--- src/rtl/fifo_stream_reader_pkg.sv ---
// Shared types and constants for the FIFO stream reader and its output buffer.
package fifo_stream_reader_pkg;

  typedef enum logic [1:0] {IDLE, ACTIVE, DRAIN} rd_state_t;

  localparam int BUF_DEPTH = 2;

  // Next occupancy of the output buffer; saturates so a stray push/pop cannot wrap it.
  function automatic logic [1:0] cnt_next(input logic [1:0] cnt,
                                          input logic       push,
                                          input logic       pop);
    logic [1:0] n;
    n = cnt;
    if (push && !pop && cnt != 2'(BUF_DEPTH)) begin
      n = cnt + 2'd1;
    end else if (pop && !push && cnt != 2'd0) begin
      n = cnt - 2'd1;
    end
    return n;
  endfunction

endpackage

--- src/rtl/fifo_stream_reader_skid.sv ---
// Two-entry in-order output buffer; entry 0 is always the head presented downstream.
module fifo_stream_reader_skid
  import fifo_stream_reader_pkg::*;
#(
  parameter int DATA_WIDTH = 32
) (
  input  logic                  clk_i,
  input  logic                  rst_n_i,
  input  logic                  push_i,
  input  logic [DATA_WIDTH-1:0] push_data_i,
  input  logic                  pop_i,
  output logic [DATA_WIDTH-1:0] head_data_o,
  output logic [1:0]            buf_cnt_o
);

  logic [DATA_WIDTH-1:0] ent0_q, ent0_d;
  logic [DATA_WIDTH-1:0] ent1_q, ent1_d;
  logic [1:0]            cnt_q, cnt_d;

  always_comb begin
    ent0_d = ent0_q;
    ent1_d = ent1_q;
    unique case ({push_i, pop_i})
      2'b10: begin
        if (cnt_q == 2'd0) begin
          ent0_d = push_data_i;
        end else if (cnt_q == 2'd1) begin
          ent1_d = push_data_i;
        end
      end
      2'b01: begin
        ent0_d = ent1_q;
      end
      2'b11: begin
        // Capture and pop together: the head advances and the new word joins the tail.
        if (cnt_q == 2'd1) begin
          ent0_d = push_data_i;
        end else begin
          ent0_d = ent1_q;
          ent1_d = push_data_i;
        end
      end
      default: ;
    endcase
    cnt_d = cnt_next(cnt_q, push_i, pop_i);
  end

  always_ff @(posedge clk_i) begin
    if (!rst_n_i) begin
      ent0_q <= '0;
      ent1_q <= '0;
      cnt_q  <= 2'd0;
    end else begin
      ent0_q <= ent0_d;
      ent1_q <= ent1_d;
      cnt_q  <= cnt_d;
    end
  end

  assign head_data_o = ent0_q;
  assign buf_cnt_o   = cnt_q;

endmodule

--- src/rtl/fifo_stream_reader.sv ---
// Read-side master for a 1-cycle-latency FIFO, re-presenting its data as a valid/ready stream.
// Optional beat counter port enabled by defining FIFO_STREAM_READER_STATS_EN.
module fifo_stream_reader
  import fifo_stream_reader_pkg::*;
#(
  parameter int DATA_WIDTH = 32
) (
  input  logic                  clk,
  input  logic                  reset_n,
  input  logic                  enable,
  input  logic                  fifo_empty,
  input  logic [DATA_WIDTH-1:0] fifo_rd_data,
  output logic                  fifo_rd_en,
  output logic                  m_valid,
  input  logic                  m_ready,
  output logic [DATA_WIDTH-1:0] m_data,
  output logic                  busy
`ifdef FIFO_STREAM_READER_STATS_EN
  ,
  output logic [31:0]           beat_count
`endif
);

  rd_state_t  state_q;
  logic       busy_q;
  logic       inflight_q;
  logic [1:0] buf_cnt;
  logic       pop;
  logic [2:0] occ_after_pop;

  assign m_valid = (buf_cnt != 2'd0);
  assign pop     = m_valid & m_ready;

  // Entries that will be held or still landing once this cycle's beat leaves.
  assign occ_after_pop = {1'b0, buf_cnt} + {2'b00, inflight_q} - {2'b00, pop};

  assign fifo_rd_en = reset_n & enable & ~fifo_empty & (state_q != DRAIN)
                    & (occ_after_pop < 3'(BUF_DEPTH));

  fifo_stream_reader_skid #(
    .DATA_WIDTH(DATA_WIDTH)
  ) u_skid (
    .clk_i       (clk),
    .rst_n_i     (reset_n),
    .push_i      (inflight_q),
    .push_data_i (fifo_rd_data),
    .pop_i       (pop),
    .head_data_o (m_data),
    .buf_cnt_o   (buf_cnt)
  );

  always_ff @(posedge clk) begin
    if (!reset_n) begin
      state_q    <= IDLE;
      busy_q     <= 1'b0;
      inflight_q <= 1'b0;
    end else begin
      inflight_q <= fifo_rd_en;
      unique case (state_q)
        IDLE: begin
          if (enable && !fifo_empty) begin
            state_q <= ACTIVE;
            busy_q  <= 1'b1;
          end
        end
        ACTIVE: begin
          if (!enable) begin
            if (buf_cnt != 2'd0 || inflight_q) begin
              state_q <= DRAIN;
            end else begin
              state_q <= IDLE;
              busy_q  <= 1'b0;
            end
          end
        end
        DRAIN: begin
          if (enable) begin
            state_q <= ACTIVE;
          end else if (buf_cnt == 2'd0 && !inflight_q) begin
            state_q <= IDLE;
            busy_q  <= 1'b0;
          end
        end
        default: begin
          state_q <= IDLE;
          busy_q  <= 1'b0;
        end
      endcase
    end
  end

  assign busy = busy_q;

`ifdef FIFO_STREAM_READER_STATS_EN
  logic [31:0] beat_cnt_q;

  always_ff @(posedge clk) begin
    if (!reset_n) begin
      beat_cnt_q <= 32'd0;
    end else if (pop) begin
      beat_cnt_q <= beat_cnt_q + 32'd1;
    end
  end

  assign beat_count = beat_cnt_q;
`endif

endmodule

--- config.mk ---
export PLATFORM = asap7
export DESIGN_NAME = fifo_stream_reader
export DESIGN_NICKNAME = d
export VERILOG_FILES = /design/src/rtl/fifo_stream_reader_pkg.sv /design/src/rtl/fifo_stream_reader_skid.sv /design/src/rtl/fifo_stream_reader.sv
export SDC_FILE = /design/constraint.sdc
export NUM_CORES = 1
export LEC_CHECK = 0
export BUFFER_PORTS_ARGS = -buffer_cell BUFx2_ASAP7_75t_R
export CORE_MARGIN = 2
export CORE_UTILIZATION = 53
export CORNER = TC
export CTS_BUF_LIST = BUFx8_ASAP7_75t_R
export DETAILED_ROUTE_END_ITERATION = 16
export MAX_ROUTING_LAYER = M5
export PLACE_DENSITY = 0.8
export SLEW_MARGIN = 5
export SYNTH_ARGS = -nofsm -noshare
export SYNTH_HDL_FRONTEND = slang
export SYNTH_SLANG_ARGS = --single-unit
--- constraint.sdc ---
# times in ps, capacitances in fF
create_clock -name clk -period 250 [get_ports clk]
set_clock_uncertainty 15 [all_clocks]
set_input_delay 50 -clock clk [delete_from_list [all_inputs] [get_ports clk]]
set_output_delay 50 -clock clk [all_outputs]
set_load 3 [all_outputs]
--- asap7_excerpts/config.mk ---
# Excerpt of asap7/config.mk
# The design's config.mk overrides what is set with ?=.
export DONT_USE_CELLS          = *x1p*_ASAP7* *xp*_ASAP7*
export DONT_USE_CELLS          += SDF* ICG*
export IO_PLACER_H             ?= M4
export IO_PLACER_V             ?= M5
export MIN_ROUTING_LAYER       ?= M2
export MIN_CLK_ROUTING_LAYER   ?= M4
export MAX_ROUTING_LAYER       ?= M7
--- asap7_excerpts/tech.lef ---
# Excerpt of asap7/lef/asap7_tech_1x_201209.lef
LAYER M1
  TYPE ROUTING ;
  DIRECTION VERTICAL ;
  PITCH 0.036 ;
  WIDTH 0.018 ;
END M1
LAYER M2
  TYPE ROUTING ;
  DIRECTION HORIZONTAL ;
  WIDTH 0.018 ;
  PITCH 0.045 0.036 ;
END M2
LAYER M3
  TYPE ROUTING ;
  DIRECTION VERTICAL ;
  PITCH 0.036 ;
  WIDTH 0.018 ;
END M3
LAYER M4
  TYPE ROUTING ;
  DIRECTION HORIZONTAL ;
  PITCH 0.048 ;
  WIDTH 0.024 ;
END M4
LAYER M5
  TYPE ROUTING ;
  DIRECTION VERTICAL ;
  PITCH 0.048 ;
  WIDTH 0.024 ;
END M5
LAYER M6
  TYPE ROUTING ;
  DIRECTION HORIZONTAL ;
  PITCH 0.064 ;
  WIDTH 0.032 ;
END M6
LAYER M7
  TYPE ROUTING ;
  DIRECTION VERTICAL ;
  PITCH 0.064 ;
  WIDTH 0.032 ;
  TYPE ROUTING ;
  DIRECTION VERTICAL ;
END M7
# Excerpt of asap7/lef/asap7sc7p5t_28_R_1x_220121a.lef
SITE asap7sc7p5t
  CLASS CORE ;
  SIZE 0.054 BY 0.270 ;
END asap7sc7p5t
--- asap7_excerpts/setRC.tcl ---
# Excerpt of asap7/setRC.tcl
# Resistance in kohm and capacitance in fF, per um of wire. Final timing uses extracted values instead.
set_layer_rc -layer M2 -resistance 4.62311E-02 -capacitance 1.84542E-01
set_layer_rc -layer M3 -resistance 3.63251E-02 -capacitance 1.53955E-01
set_layer_rc -layer M4 -resistance 2.03083E-02 -capacitance 1.89434E-01
set_layer_rc -layer M5 -resistance 1.93005E-02 -capacitance 1.71593E-01
set_layer_rc -layer M6 -resistance 1.18619E-02 -capacitance 1.76146E-01
set_layer_rc -layer M7 -resistance 1.25311E-02 -capacitance 1.47030E-01
set_wire_rc -signal -resistance 3.23151E-02 -capacitance 1.73323E-01
set_wire_rc -clock -resistance 5.13971E-02 -capacitance 1.44549E-01
--- asap7_excerpts/cells.lib ---
/* Parts of the Liberty data used for synthesis and timing (excerpt, values as in the source).
   Cells: for some kinds of gate, the type with the most instances after synthesis (run 1). Some
   cells of the worst setup path after synthesis (run 1) are included. Delay tables are given for
   some arcs of that path, cut to the rows and columns near its slews and loads. All files have the
   units and conditions of the first. Everything else is left out. */
/* asap7/lib/NLDM/asap7sc7p5t_AO_RVT_TT_nldm_211120.lib.gz */
library (asap7sc7p5t_AO_RVT_TT_nldm_211120) {
  delay_model : table_lookup;
  capacitive_load_unit (1,ff);
  leakage_power_unit : "1pW";
  time_unit : "1ps";
  voltage_unit : "1V";
  nom_temperature : 25;
  nom_voltage : 0.7;
  operating_conditions (PVT_0P7V_25C) {
    process : 1;
    temperature : 25;
    voltage : 0.7;
  }
  lu_table_template (delay_template_7x7_x1) {
    variable_1 : input_net_transition;
    variable_2 : total_output_net_capacitance;
  }
  cell (AO21x1_ASAP7_75t_R) {
    area : 0.08748;
    leakage_power () {
      value : 121.333;
    }
    pin (Y) {
      direction : output;
      function : "(A1 * A2) + (B)";
      timing () {
        related_pin : "A2";
        timing_sense : positive_unate;
        timing_type : combinational;
        cell_rise (delay_template_7x7_x1) {
          index_1 ("10, 20, 40, 80");
          index_2 ("0.72, 1.44, 2.88, 5.76");
          values ( \
            "18.3292, 21.6238, 27.6304, 39.1432", \
            "21.2231, 24.5057, 30.5382, 42.0399", \
            "25.2341, 28.6033, 34.7902, 46.37", \
            "30.7877, 34.2057, 40.339, 51.9906" \
          );
        }
      }
    }
    pin (A1) {
      direction : input;
      capacitance : 0.556025;
      rise_capacitance : 0.556025;
      fall_capacitance : 0.547479;
    }
    pin (A2) {
      direction : input;
      capacitance : 0.57002;
      rise_capacitance : 0.57002;
      fall_capacitance : 0.56961;
    }
    pin (B) {
      direction : input;
      capacitance : 0.570737;
      rise_capacitance : 0.56451;
      fall_capacitance : 0.570737;
    }
  }
}
/* asap7/lib/NLDM/asap7sc7p5t_INVBUF_RVT_TT_nldm_220122.lib.gz */
library (asap7sc7p5t_INVBUF_RVT_TT_nldm_211120) {
  lu_table_template (delay_template_7x7_x1) {
    variable_1 : input_net_transition;
    variable_2 : total_output_net_capacitance;
  }
  cell (BUFx3_ASAP7_75t_R) {
    area : 0.08748;
    pin (Y) {
      direction : output;
      function : "A";
      timing () {
        related_pin : "A";
        timing_sense : positive_unate;
        timing_type : combinational;
        cell_rise (delay_template_7x7_x1) {
          index_1 ("10, 20, 40");
          index_2 ("5.76, 11.52");
          values ( \
            "23.7218, 31.6066", \
            "26.961, 34.7612", \
            "32.3295, 40.228" \
          );
        }
      }
    }
    pin (A) {
      direction : input;
      capacitance : 0.62959;
      rise_capacitance : 0.62959;
      fall_capacitance : 0.629566;
    }
  }
  cell (BUFx6f_ASAP7_75t_R) {
    area : 0.1458;
    pin (Y) {
      direction : output;
      function : "A";
      timing () {
        related_pin : "A";
        timing_sense : positive_unate;
        timing_type : combinational;
        cell_rise (delay_template_7x7_x1) {
          index_1 ("5, 10");
          index_2 ("5.76, 11.52, 23.04");
          values ( \
            "17.1104, 21.3629, 29.3102", \
            "18.8364, 23.095, 31.0416" \
          );
        }
      }
    }
    pin (A) {
      direction : input;
      capacitance : 1.20287;
      rise_capacitance : 1.20169;
      fall_capacitance : 1.20287;
    }
  }
  cell (INVx1_ASAP7_75t_R) {
    area : 0.04374;
    leakage_power () {
      value : 51.1588;
    }
    pin (Y) {
      direction : output;
      function : "!A";
    }
    pin (A) {
      direction : input;
      capacitance : 0.619928;
      rise_capacitance : 0.619928;
      fall_capacitance : 0.619647;
    }
  }
}
/* asap7/lib/NLDM/asap7sc7p5t_OA_RVT_TT_nldm_211120.lib.gz */
library (asap7sc7p5t_OA_RVT_TT_nldm_211120) {
  cell (OA211x2_ASAP7_75t_R) {
    area : 0.11664;
    leakage_power () {
      value : 158.446;
    }
    pin (Y) {
      direction : output;
      function : "(A1 * B * C) + (A2 * B * C)";
    }
    pin (A1) {
      direction : input;
      capacitance : 0.488092;
      rise_capacitance : 0.483123;
      fall_capacitance : 0.488092;
    }
    pin (A2) {
      direction : input;
      capacitance : 0.516908;
      rise_capacitance : 0.516651;
      fall_capacitance : 0.516908;
    }
    pin (B) {
      direction : input;
      capacitance : 0.393812;
      rise_capacitance : 0.393812;
      fall_capacitance : 0.387549;
    }
    pin (C) {
      direction : input;
      capacitance : 0.404454;
      rise_capacitance : 0.404454;
      fall_capacitance : 0.395856;
    }
  }
}
/* asap7/lib/NLDM/asap7sc7p5t_SEQ_RVT_TT_nldm_220123.lib */
library (asap7sc7p5t_SEQ_RVT_TT_nldm_220123) {
  cell (DFFHQNx1_ASAP7_75t_R) {
    area : 0.2916;
    leakage_power () {
      value : 229.737;
    }
    pin (QN) {
      direction : output;
      function : "IQN";
    }
    pin (CLK) {
      direction : input;
      capacitance : 0.474736;
      rise_capacitance : 0.474467;
      fall_capacitance : 0.474736;
    }
    pin (D) {
      direction : input;
      capacitance : 0.558822;
      rise_capacitance : 0.558822;
      fall_capacitance : 0.555706;
    }
    ff (IQN,IQNN) {
      clocked_on : "CLK";
      next_state : "!D";
    }
  }
}
/* asap7/lib/NLDM/asap7sc7p5t_SIMPLE_RVT_TT_nldm_211120.lib.gz */
library (asap7sc7p5t_SIMPLE_RVT_TT_nldm_211120) {
  lu_table_template (delay_template_7x7_x1) {
    variable_1 : input_net_transition;
    variable_2 : total_output_net_capacitance;
  }
  cell (AND5x1_ASAP7_75t_R) {
    area : 0.11664;
    pin (Y) {
      direction : output;
      function : "(A * B * C * D * E)";
      timing () {
        related_pin : "D";
        timing_sense : positive_unate;
        timing_type : combinational;
        cell_rise (delay_template_7x7_x1) {
          index_1 ("10, 20, 40, 80");
          index_2 ("5.76, 11.52");
          values ( \
            "61.2407, 84.7712", \
            "63.0427, 86.5839", \
            "66.12, 89.6583", \
            "71.088, 94.7693" \
          );
        }
      }
    }
    pin (A) {
      direction : input;
      capacitance : 0.515454;
      rise_capacitance : 0.513543;
      fall_capacitance : 0.515454;
    }
    pin (B) {
      direction : input;
      capacitance : 0.467662;
      rise_capacitance : 0.467662;
      fall_capacitance : 0.45698;
    }
    pin (C) {
      direction : input;
      capacitance : 0.466734;
      rise_capacitance : 0.466734;
      fall_capacitance : 0.454886;
    }
    pin (D) {
      direction : input;
      capacitance : 0.468173;
      rise_capacitance : 0.468173;
      fall_capacitance : 0.455267;
    }
    pin (E) {
      direction : input;
      capacitance : 0.505024;
      rise_capacitance : 0.505024;
      fall_capacitance : 0.491115;
    }
  }
}
# Cells and area after synthesis (run 1), for the excerpt's cell types

Cells by type:

| cell                          | number | area of all instances (µm²) |
|---|---|---|
| INVx1                         | 79     | 3.455 |
| DFFHQNx1                      | 70     | 20.412 |
| AO21x1                        | 36     | 3.149 |
| OA211x2                       | 34     | 3.966 |
| BUFx6f                        | 11     | 1.604 |
| BUFx3                         | 6      | 0.525 |
| AND5x1                        | 3      | 0.350 |
| types not in the excerpt (23) | 164    | 21.156 |
| all cells                     | 403    | 54.617 |

# Slew, load and delay along the worst setup path after synthesis (run 1)

No wires, ideal clock.

Path kind: in2out
Input arrival: 50.0 ps

Arc by arc:

| cell   | pins    | edge in and out | input transition (ps) | fanout | load capacitance (fF) | cell delay (ps) |
|---|---|---|---|---|---|---|
| BUFx6f | A -> Y  | rise -> rise    | 0.0                   | 8      | 5.82                  | 15.4 |
| BUFx3  | A -> Y  | rise -> rise    | 12.8                  | 10     | 9.19                  | 29.3 |
| AO21x1 | A2 -> Y | rise -> rise    | 30.9                  | 1      | 0.57                  | 22.7 |
| AO21x1 | A2 -> Y | rise -> rise    | 10.3                  | 3      | 1.90                  | 23.6 |
| AND5x1 | D -> Y  | rise -> rise    | 21.6                  | 1      | 3.00                  | 52.0 |

Arrival: 193.1 ps
Data required time: 185.0 ps
Slack: -8.1 ps

==> results of run 1 <==
-- registers in the layout, summed over array words and instances (netlist names) --
name	flops
inflight_q	1
u_skid.head_data_o	32
busy	1
state_q	2
u_skid.ent1_q	32
u_skid.buf_cnt_o	2
-- worst max-delay path, delay by kind of cell (launching register included) --
| kind | cells | cell delay [ps] |
|---|---|---|
| buffers and inverters | 1 | 19 |
| and+or+nand+nor | 1 | 34 |
| DFF | 1 | 64 |
| AOI/OAI and AO/OA | 2 | 50 |
-- power by group through the flow --
| stage | Sequential (W) | Clock (W) | Combinational, W |
|---|---|---|---|
| global route | 0.000361 | 0.000285 | 0.000140 |
| detailed placement | 0.000372 | 0 | 0.000121 |
| finish | 0.000361 | 0.000274 | 0.000134 |
| floorplan | 0.000371 | 0 | 0.0000875 |
| global placement | 0.000372 | 0 | 0.000119 |
| CTS | 0.000361 | 0.000275 | 0.000132 |
-- cell usage in the layout, fill, tap and decap left out, types with 5 or more instances in the layout --
cell	synthesis	layout
BUFx2_ASAP7_75t_R	18	69
NOR2x1_ASAP7_75t_R	10	10
DFFHQNx1_ASAP7_75t_R	70	70
AO32x1_ASAP7_75t_R	18	18
INVx1_ASAP7_75t_R	79	78
BUFx3_ASAP7_75t_R	6	25
OA22x2_ASAP7_75t_R	9	9
NAND2x2_ASAP7_75t_R	2	6
OA211x2_ASAP7_75t_R	34	34
AOI221x1_ASAP7_75t_R	32	32
OA21x2_ASAP7_75t_R	5	5
OAI21x1_ASAP7_75t_R	32	32
NAND2x1_ASAP7_75t_R	14	11
BUFx8_ASAP7_75t_R	0	9
BUFx6f_ASAP7_75t_R	11	22
AO21x1_ASAP7_75t_R	36	35
-- final cells by class --
| class | instances | area, µm² |
|---|---|---|
| Clock buffer | 9 | 1.57 |
| Clock inverter | 7 | 0.598 |
| Fill cell | 450 | 33.9 |
| Inverter | 80 | 3.56 |
| Multi-Input combinational cell | 220 | 27.8 |
| Sequential cell | 70 | 20.4 |
| Tap cell | 74 | 2.16 |
| Timing Repair Buffer | 117 | 10.9 |
-- layer usage --
metal	routed length [µm]	share of wire	track usage
M5	73	0.057	0.0331
M3	605	0.47	0.147
M2	462	0.36	0.167
M4	145	0.11	0.0313
M7	0	0	-
M6	0	0	-
-- metrics by stage --
| step | TNS [ps] | utilization |
|---|---|---|
| 6_report | -645 | 0.664 |
| 5_1_grt | -913 | 0.664 |
| 4_1_cts | -461 | 0.657 |
| 3_5_place_dp | -436 | 0.605 |
| 3_3_place_gp | -286 | 0.605 |
| 2_1_floorplan | 0 | - |
-- repair_timing --
action / CTS / global route
cloned: 8 / 0
setup endpoints to repair: 57 / 67
pin swaps: 14 / 14
setup buffers: 17 / 4
hold buffers: 0 / 0
resized for setup: 29 / 12
-- final timing paths --
kind,cells past startpoint,endpoint,from
worst max-delay path,4,fifo_rd_en,inflight_q
worst min-delay path,3,u_skid.head_data_o[10],fifo_rd_data[10]
worst max register to register,7,u_skid.ent1_q[6],inflight_q
worst min register to register,1,u_skid.head_data_o[15],u_skid.ent1_q[15]
-- cells by family (layout without fill, tap and decap cells) --
logic type / count (synthesis) / count (layout) / share of synthesized area
buffers and inverters: 118 / 213 / 0.142
DFF: 70 / 70 / 0.374
xor gates and xnor gates: 2 / 2 / 0.00587
AOI/OAI and AO/OA: 169 / 169 / 0.397
and+or+nand+nor: 44 / 49 / 0.0817
==> metrics.txt, run 1 <==
# TYPE chip_impl_metric gauge
chip_impl_metric{name="timing.final.ws_setup",unit="ps"} -36.3
chip_impl_metric{name="die_h",unit="µm"} 14.2
chip_impl_metric{name="finalCriticalPeriod",unit="ps"} 286
chip_impl_info{name="rsz_0062_raised_after_global_routing",value="yes"} 1
chip_impl_metric{name="post_route_antenna_net_violation_count",unit=""} 0
chip_impl_metric{name="leakage_power",unit="nW"} 65.7
chip_impl_info{name="endpoint_kind",value="primary output"} 1
chip_impl_metric{name="final.period_utilization",unit=""} 1.15
chip_impl_metric{name="power-per-cell-area",unit="mW/mm²"} 11500
chip_impl_metric{name="maxcap_violations",unit=""} 0
chip_impl_info{name="ys_top_cells_by_area",value="DFFHQNx1_ASAP7_75t_R (37%), AOI221x1_ASAP7_75t_R (12%), OA211x2_ASAP7_75t_R (7.3%)"} 1
chip_impl_metric{name="async_flop_share",unit=""} 0
chip_impl_metric{name="r2r_slack",unit="ps"} -22
chip_impl_metric{name="pre_cts_slack",unit="ps"} -9.63
chip_impl_metric{name="max_freq",unit="MHz"} 3490
chip_impl_metric{name="cts_num_sinks",unit=""} 70
chip_impl_info{name="outcome",value="complete, but fails checks"} 1
chip_impl_metric{name="mappedNetlistArea",unit="µm²"} 54.6
chip_impl_info{name="clock_tree.root_cell",value="BUFx8_ASAP7_75t_R"} 1
chip_impl_metric{name="stdcell_count",unit=""} 577
chip_impl_metric{name="whs",unit="ps"} 7.54
chip_impl_metric{name="finalPower",unit="W"} 0.000768
chip_impl_metric{name="floorplan.initialDensity",unit=""} 0.541
chip_impl_metric{name="cellInternalPower",unit="W"} 0.000546
chip_impl_metric{name="grt_start_max_net_pins",unit=""} 72
chip_impl_metric{name="area_delta_synth_final",unit="%"} 22.6
chip_impl_metric{name="syn_nets",unit=""} 440
chip_impl_metric{name="setup-violations-final",unit=""} 57
chip_impl_info{name="ys_dominant_reg_cell",value="DFFHQNx1_ASAP7_75t_R"} 1
chip_impl_info{name="critical_path.startpoint_type",value="register"} 1
chip_impl_metric{name="num_rows",unit=""} 37
chip_impl_metric{name="vdd_drop_max",unit="mV"} 5.30
chip_impl_metric{name="post-place-cells",unit=""} 536
chip_impl_metric{name="dpl-instance-area",unit="µm²"} 61.0
chip_impl_metric{name="cts.reportedPaths.clkPinSlew",unit="ps"} 17
chip_impl_info{name="crit_chain",value="OA21x2, AO21x2, AND5x2, BUFx6f"} 1
chip_impl_metric{name="synth_top_area_frac",unit=""} 0.374
chip_impl_metric{name="comb_power_share",unit=""} 0.174
chip_impl_metric{name="cp.required",unit="ps"} 185
chip_impl_metric{name="syn-mean-instance-area",unit="µm²"} 0.136
chip_impl_metric{name="hpwlAfterDp",unit="µm"} 830
chip_impl_metric{name="postSynthCellCount",unit=""} 403
chip_impl_metric{name="yosysSeqAreaShare",unit=""} 0.374
chip_impl_info{name="synth.most_common_cell",value="INVx1_ASAP7_75t_R"} 1
chip_impl_metric{name="grt_first_pass_wirelength",unit="µm"} 1990
chip_impl_metric{name="die-width",unit="µm"} 14.2
chip_impl_metric{name="numPortBuffers",unit=""} 71
chip_impl_metric{name="max_slew_violation_count",unit=""} 0
chip_impl_metric{name="worst_tran_pin_value",unit="ps"} 77.0
chip_impl_metric{name="switchingPower",unit="W"} 0.000222
chip_impl_metric{name="final_layout_size_suffix_gt1_frac",unit=""} 0.414
chip_impl_metric{name="grt_use_total",unit=""} 0.101
chip_impl_metric{name="max-slew-margin-rel",unit=""} 0.759
chip_impl_metric{name="layout.nets",unit=""} 535
chip_impl_metric{name="clk_latency",unit="ps"} 53
chip_impl_metric{name="clockBufferDepth",unit=""} 2
chip_impl_metric{name="residual_drc_count",unit=""} 0
chip_impl_info{name="holdCritPathClass",value="input port to register"} 1
chip_impl_metric{name="cts_inserted_buffers",unit=""} 9
chip_impl_metric{name="floorplan.die_area",unit="µm²"} 200
chip_impl_metric{name="routed_via_density",unit=""} 7.28
chip_impl_metric{name="yosys_register_bits",unit=""} 70
chip_impl_metric{name="wl_per_cell",unit="µm"} 2.23
chip_impl_metric{name="flop_pwr_share",unit=""} 0.469
chip_impl_info{name="violated_checks",value="setup timing"} 1
chip_impl_info{name="synthTopCellsByCount",value="INVx1_ASAP7_75t_R (79), DFFHQNx1_ASAP7_75t_R (70), AO21x1_ASAP7_75t_R (36)"} 1
chip_impl_metric{name="synthesis.yosys.warnings",unit=""} 1
chip_impl_metric{name="drt_first_pass_iters",unit=""} 4
chip_impl_metric{name="postRouteWirelength",unit="µm"} 1290
chip_impl_metric{name="finalHoldViolations",unit=""} 0
chip_impl_info{name="critical_path_class",value="register to primary output"} 1
chip_impl_metric{name="core",unit="µm²"} 101
chip_impl_metric{name="grt_overflow",unit=""} 0
chip_impl_metric{name="sw_ratio",unit=""} 0.289
chip_impl_metric{name="critical_path_peak_fanout",unit=""} 4
chip_impl_metric{name="diodes",unit=""} 0
chip_impl_metric{name="vias_in_the_first_global_route",unit=""} 3910
chip_impl_info{name="cts_tree",value="done"} 1
chip_impl_metric{name="arrival",unit="ps"} 221
chip_impl_metric{name="ctsHtreeMaxLevel",unit=""} 3
chip_impl_metric{name="routed-via-count",unit=""} 4203
chip_impl_info{name="slowest_stage",value="DFFHQNx1_ASAP7_75t_R"} 1
chip_impl_metric{name="gp_routability_congestion",unit=""} 0.597
chip_impl_metric{name="synthDistinctLibCells",unit=""} 30
chip_impl_metric{name="finish.instance_area",unit="µm²"} 66.9
chip_impl_metric{name="io-pin-count",unit=""} 72
chip_impl_metric{name="detail_route.iter0.violations",unit=""} 167
chip_impl_metric{name="crit_path_max_incr_delay",unit="ps"} 64
chip_impl_metric{name="p_clk_frac",unit=""} 0.356
chip_impl_info{name="post-synth-top-area-cell",value="DFFHQNx1_ASAP7_75t_R"} 1
(Power assumes the default switching activity.)
==> run 2: changes to the inputs <==
- SKIP_CTS_REPAIR_TIMING: not set -> 1
==> metrics.txt, run 2 (synthesis gave the netlist of run 1 again) <==
# TYPE chip_impl_metric gauge
chip_impl_info{name="outcome",value="complete, but fails checks"} 1
chip_impl_info{name="violated_checks",value="setup timing"} 1
chip_impl_metric{name="grt_first_pass_wirelength",unit="µm"} 1820
chip_impl_info{name="critical_path.startpoint_type",value="register"} 1
chip_impl_metric{name="cts_inserted_buffers",unit=""} 9
chip_impl_metric{name="power-per-cell-area",unit="mW/mm²"} 11400
chip_impl_metric{name="worst_tran_pin_value",unit="ps"} 70.9
chip_impl_metric{name="leakage_power",unit="nW"} 68.1
chip_impl_info{name="critical_path_class",value="register to primary output"} 1
chip_impl_metric{name="area_delta_synth_final",unit="%"} 24.2
chip_impl_metric{name="gp_routability_congestion",unit=""} 0.597
chip_impl_metric{name="grt_use_total",unit=""} 0.0906
chip_impl_metric{name="grt_start_max_net_pins",unit=""} 72
chip_impl_metric{name="max-slew-margin-rel",unit=""} 0.778
chip_impl_metric{name="finalCriticalPeriod",unit="ps"} 290
chip_impl_info{name="rsz_0062_raised_after_global_routing",value="yes"} 1
chip_impl_metric{name="critical_path_peak_fanout",unit=""} 4
chip_impl_metric{name="core",unit="µm²"} 101
chip_impl_metric{name="stdcell_count",unit=""} 581
chip_impl_metric{name="layout.nets",unit=""} 539
chip_impl_metric{name="drt_first_pass_iters",unit=""} 3
chip_impl_metric{name="floorplan.die_area",unit="µm²"} 200
chip_impl_metric{name="die_h",unit="µm"} 14.2
chip_impl_metric{name="max_freq",unit="MHz"} 3450
chip_impl_metric{name="finalHoldViolations",unit=""} 0
chip_impl_metric{name="wl_per_cell",unit="µm"} 2.22
chip_impl_metric{name="arrival",unit="ps"} 225
chip_impl_info{name="layout.cells.most_common",value="INVx1_ASAP7_75t_R"} 1
chip_impl_metric{name="final_layout_size_suffix_gt1_frac",unit=""} 0.412
chip_impl_metric{name="cts_num_sinks",unit=""} 70
chip_impl_metric{name="hpwlAfterDp",unit="µm"} 830
chip_impl_metric{name="diodes",unit=""} 0
chip_impl_metric{name="clk_latency",unit="ps"} 54
chip_impl_info{name="holdCritPathClass",value="input port to register"} 1
chip_impl_metric{name="timing.final.ws_setup",unit="ps"} -39.6
chip_impl_metric{name="setup-violations-final",unit=""} 63
chip_impl_metric{name="post_route_antenna_net_violation_count",unit=""} 0
chip_impl_metric{name="numPortBuffers",unit=""} 71
chip_impl_info{name="endpoint_kind",value="primary output"} 1
chip_impl_metric{name="num_rows",unit=""} 37
chip_impl_metric{name="vias_in_the_first_global_route",unit=""} 3761
chip_impl_metric{name="final.period_utilization",unit=""} 1.16
chip_impl_metric{name="crit_path_max_incr_delay",unit="ps"} 64
chip_impl_metric{name="maxcap_violations",unit=""} 0
chip_impl_metric{name="vdd_drop_max",unit="mV"} 5.55
chip_impl_metric{name="pre_cts_slack",unit="ps"} -9.63
chip_impl_metric{name="whs",unit="ps"} 7.40
chip_impl_metric{name="io-pin-count",unit=""} 72
chip_impl_info{name="clock_tree.root_cell",value="BUFx8_ASAP7_75t_R"} 1
chip_impl_metric{name="cts.reportedPaths.clkPinSlew",unit="ps"} 17
chip_impl_metric{name="grt_overflow",unit=""} 0
chip_impl_metric{name="residual_drc_count",unit=""} 0
chip_impl_metric{name="max_slew_violation_count",unit=""} 0
chip_impl_metric{name="dr_wl_m3",unit="µm"} 617
chip_impl_info{name="layout.cells.most_common_list",value="INVx1_ASAP7_75t_R (78), DFFHQNx1_ASAP7_75t_R (70), BUFx2_ASAP7_75t_R (70)"} 1
chip_impl_metric{name="routed-via-count",unit=""} 4171
chip_impl_metric{name="die-width",unit="µm"} 14.2
chip_impl_metric{name="post-place-cells",unit=""} 536
chip_impl_metric{name="floorplan.initialDensity",unit=""} 0.541
chip_impl_metric{name="ctsHtreeMaxLevel",unit=""} 3
chip_impl_info{name="cts_tree",value="done"} 1
chip_impl_info{name="slowest_stage",value="DFFHQNx1_ASAP7_75t_R"} 1
chip_impl_metric{name="postRouteWirelength",unit="µm"} 1290
chip_impl_metric{name="routed_via_density",unit=""} 7.18
chip_impl_info{name="crit_chain",value="OA21x2, AO21x2, AND5x2, BUFx6f"} 1
chip_impl_metric{name="clockBufferDepth",unit=""} 2
chip_impl_metric{name="wire_length_on_m4",unit="µm"} 153
chip_impl_metric{name="detail_route.iter0.violations",unit=""} 174
chip_impl_metric{name="cp.required",unit="ps"} 185
chip_impl_metric{name="wirelength_m2",unit="µm"} 460
[run 2: cell count changes in the layout (fill, tap and decap cells not counted), sizes merged]
cell   previous run  this run
NAND2            17        18
BUF             126       129
[run 2: per-stage QoR]
| stage | power, W | TNS, ps | utilization | area, µm² |
|---|---|---|---|---|
| final | 0.000771 | -1168 | 0.672 | 67.8 |
| after global routing | 0.000789 | -1525 | 0.672 | 67.8 |
| after CTS | 0.000758 | -606 | 0.627 | 63.2 |
| after detailed placement | 0.000493 | -436 | 0.605 | 61.0 |
| after global placement | 0.000491 | -286 | 0.605 | 61.0 |
| after floorplan | 0.000458 | 0 | - | 54.9 |
[run 2: critical path: cells and delay by family, from the launching register on]
family / cells / cell delay (ps)
flops: 1 / 64
simple gates: 1 / 25
buf+inv: 1 / 18
compound gates: 2 / 62
[run 2: where the power goes]
part	leakage, nW	switching, W	internal, W
registers	15.5	0.00000951	0.000351
logic	49.7	0.0000749	0.0000610
clock network	2.84	0.000139	0.000136
[run 2: final timing paths]
check                    start                      to  slack, ps  depth (start not counted)
min reg2reg  u_skid.ent1_q[15]  u_skid.head_data_o[15]         40                          1
max                 inflight_q              fifo_rd_en        -40                          4
min           fifo_rd_data[10]  u_skid.head_data_o[10]          7                          3
max reg2reg         inflight_q       u_skid.ent1_q[19]        -26                          7
[run 2: cell type report]
class                   instances  area, µm²
clock inverters                 7      0.598
repair buffers                120       11.9
fillers                       443       33.1
clock buffers                   9       1.57
multi-input cells             221       27.7
flip-flops and latches         70       20.4
inverters                      80       3.56
well taps                      74       2.16
[run 2: layer usage]
| metal | vias up | global-route usage | share of wire |
|---|---|---|---|
| M6 | 0 | - | 0 |
| M3 | 291 | 0.131 | 0.48 |
| M4 | 44 | 0.0299 | 0.12 |
| M2 | 2210 | 0.153 | 0.36 |
| M7 | - | - | 0 |
| M1 | 1626 | - | - |
| M5 | 0 | 0.0284 | 0.044 |
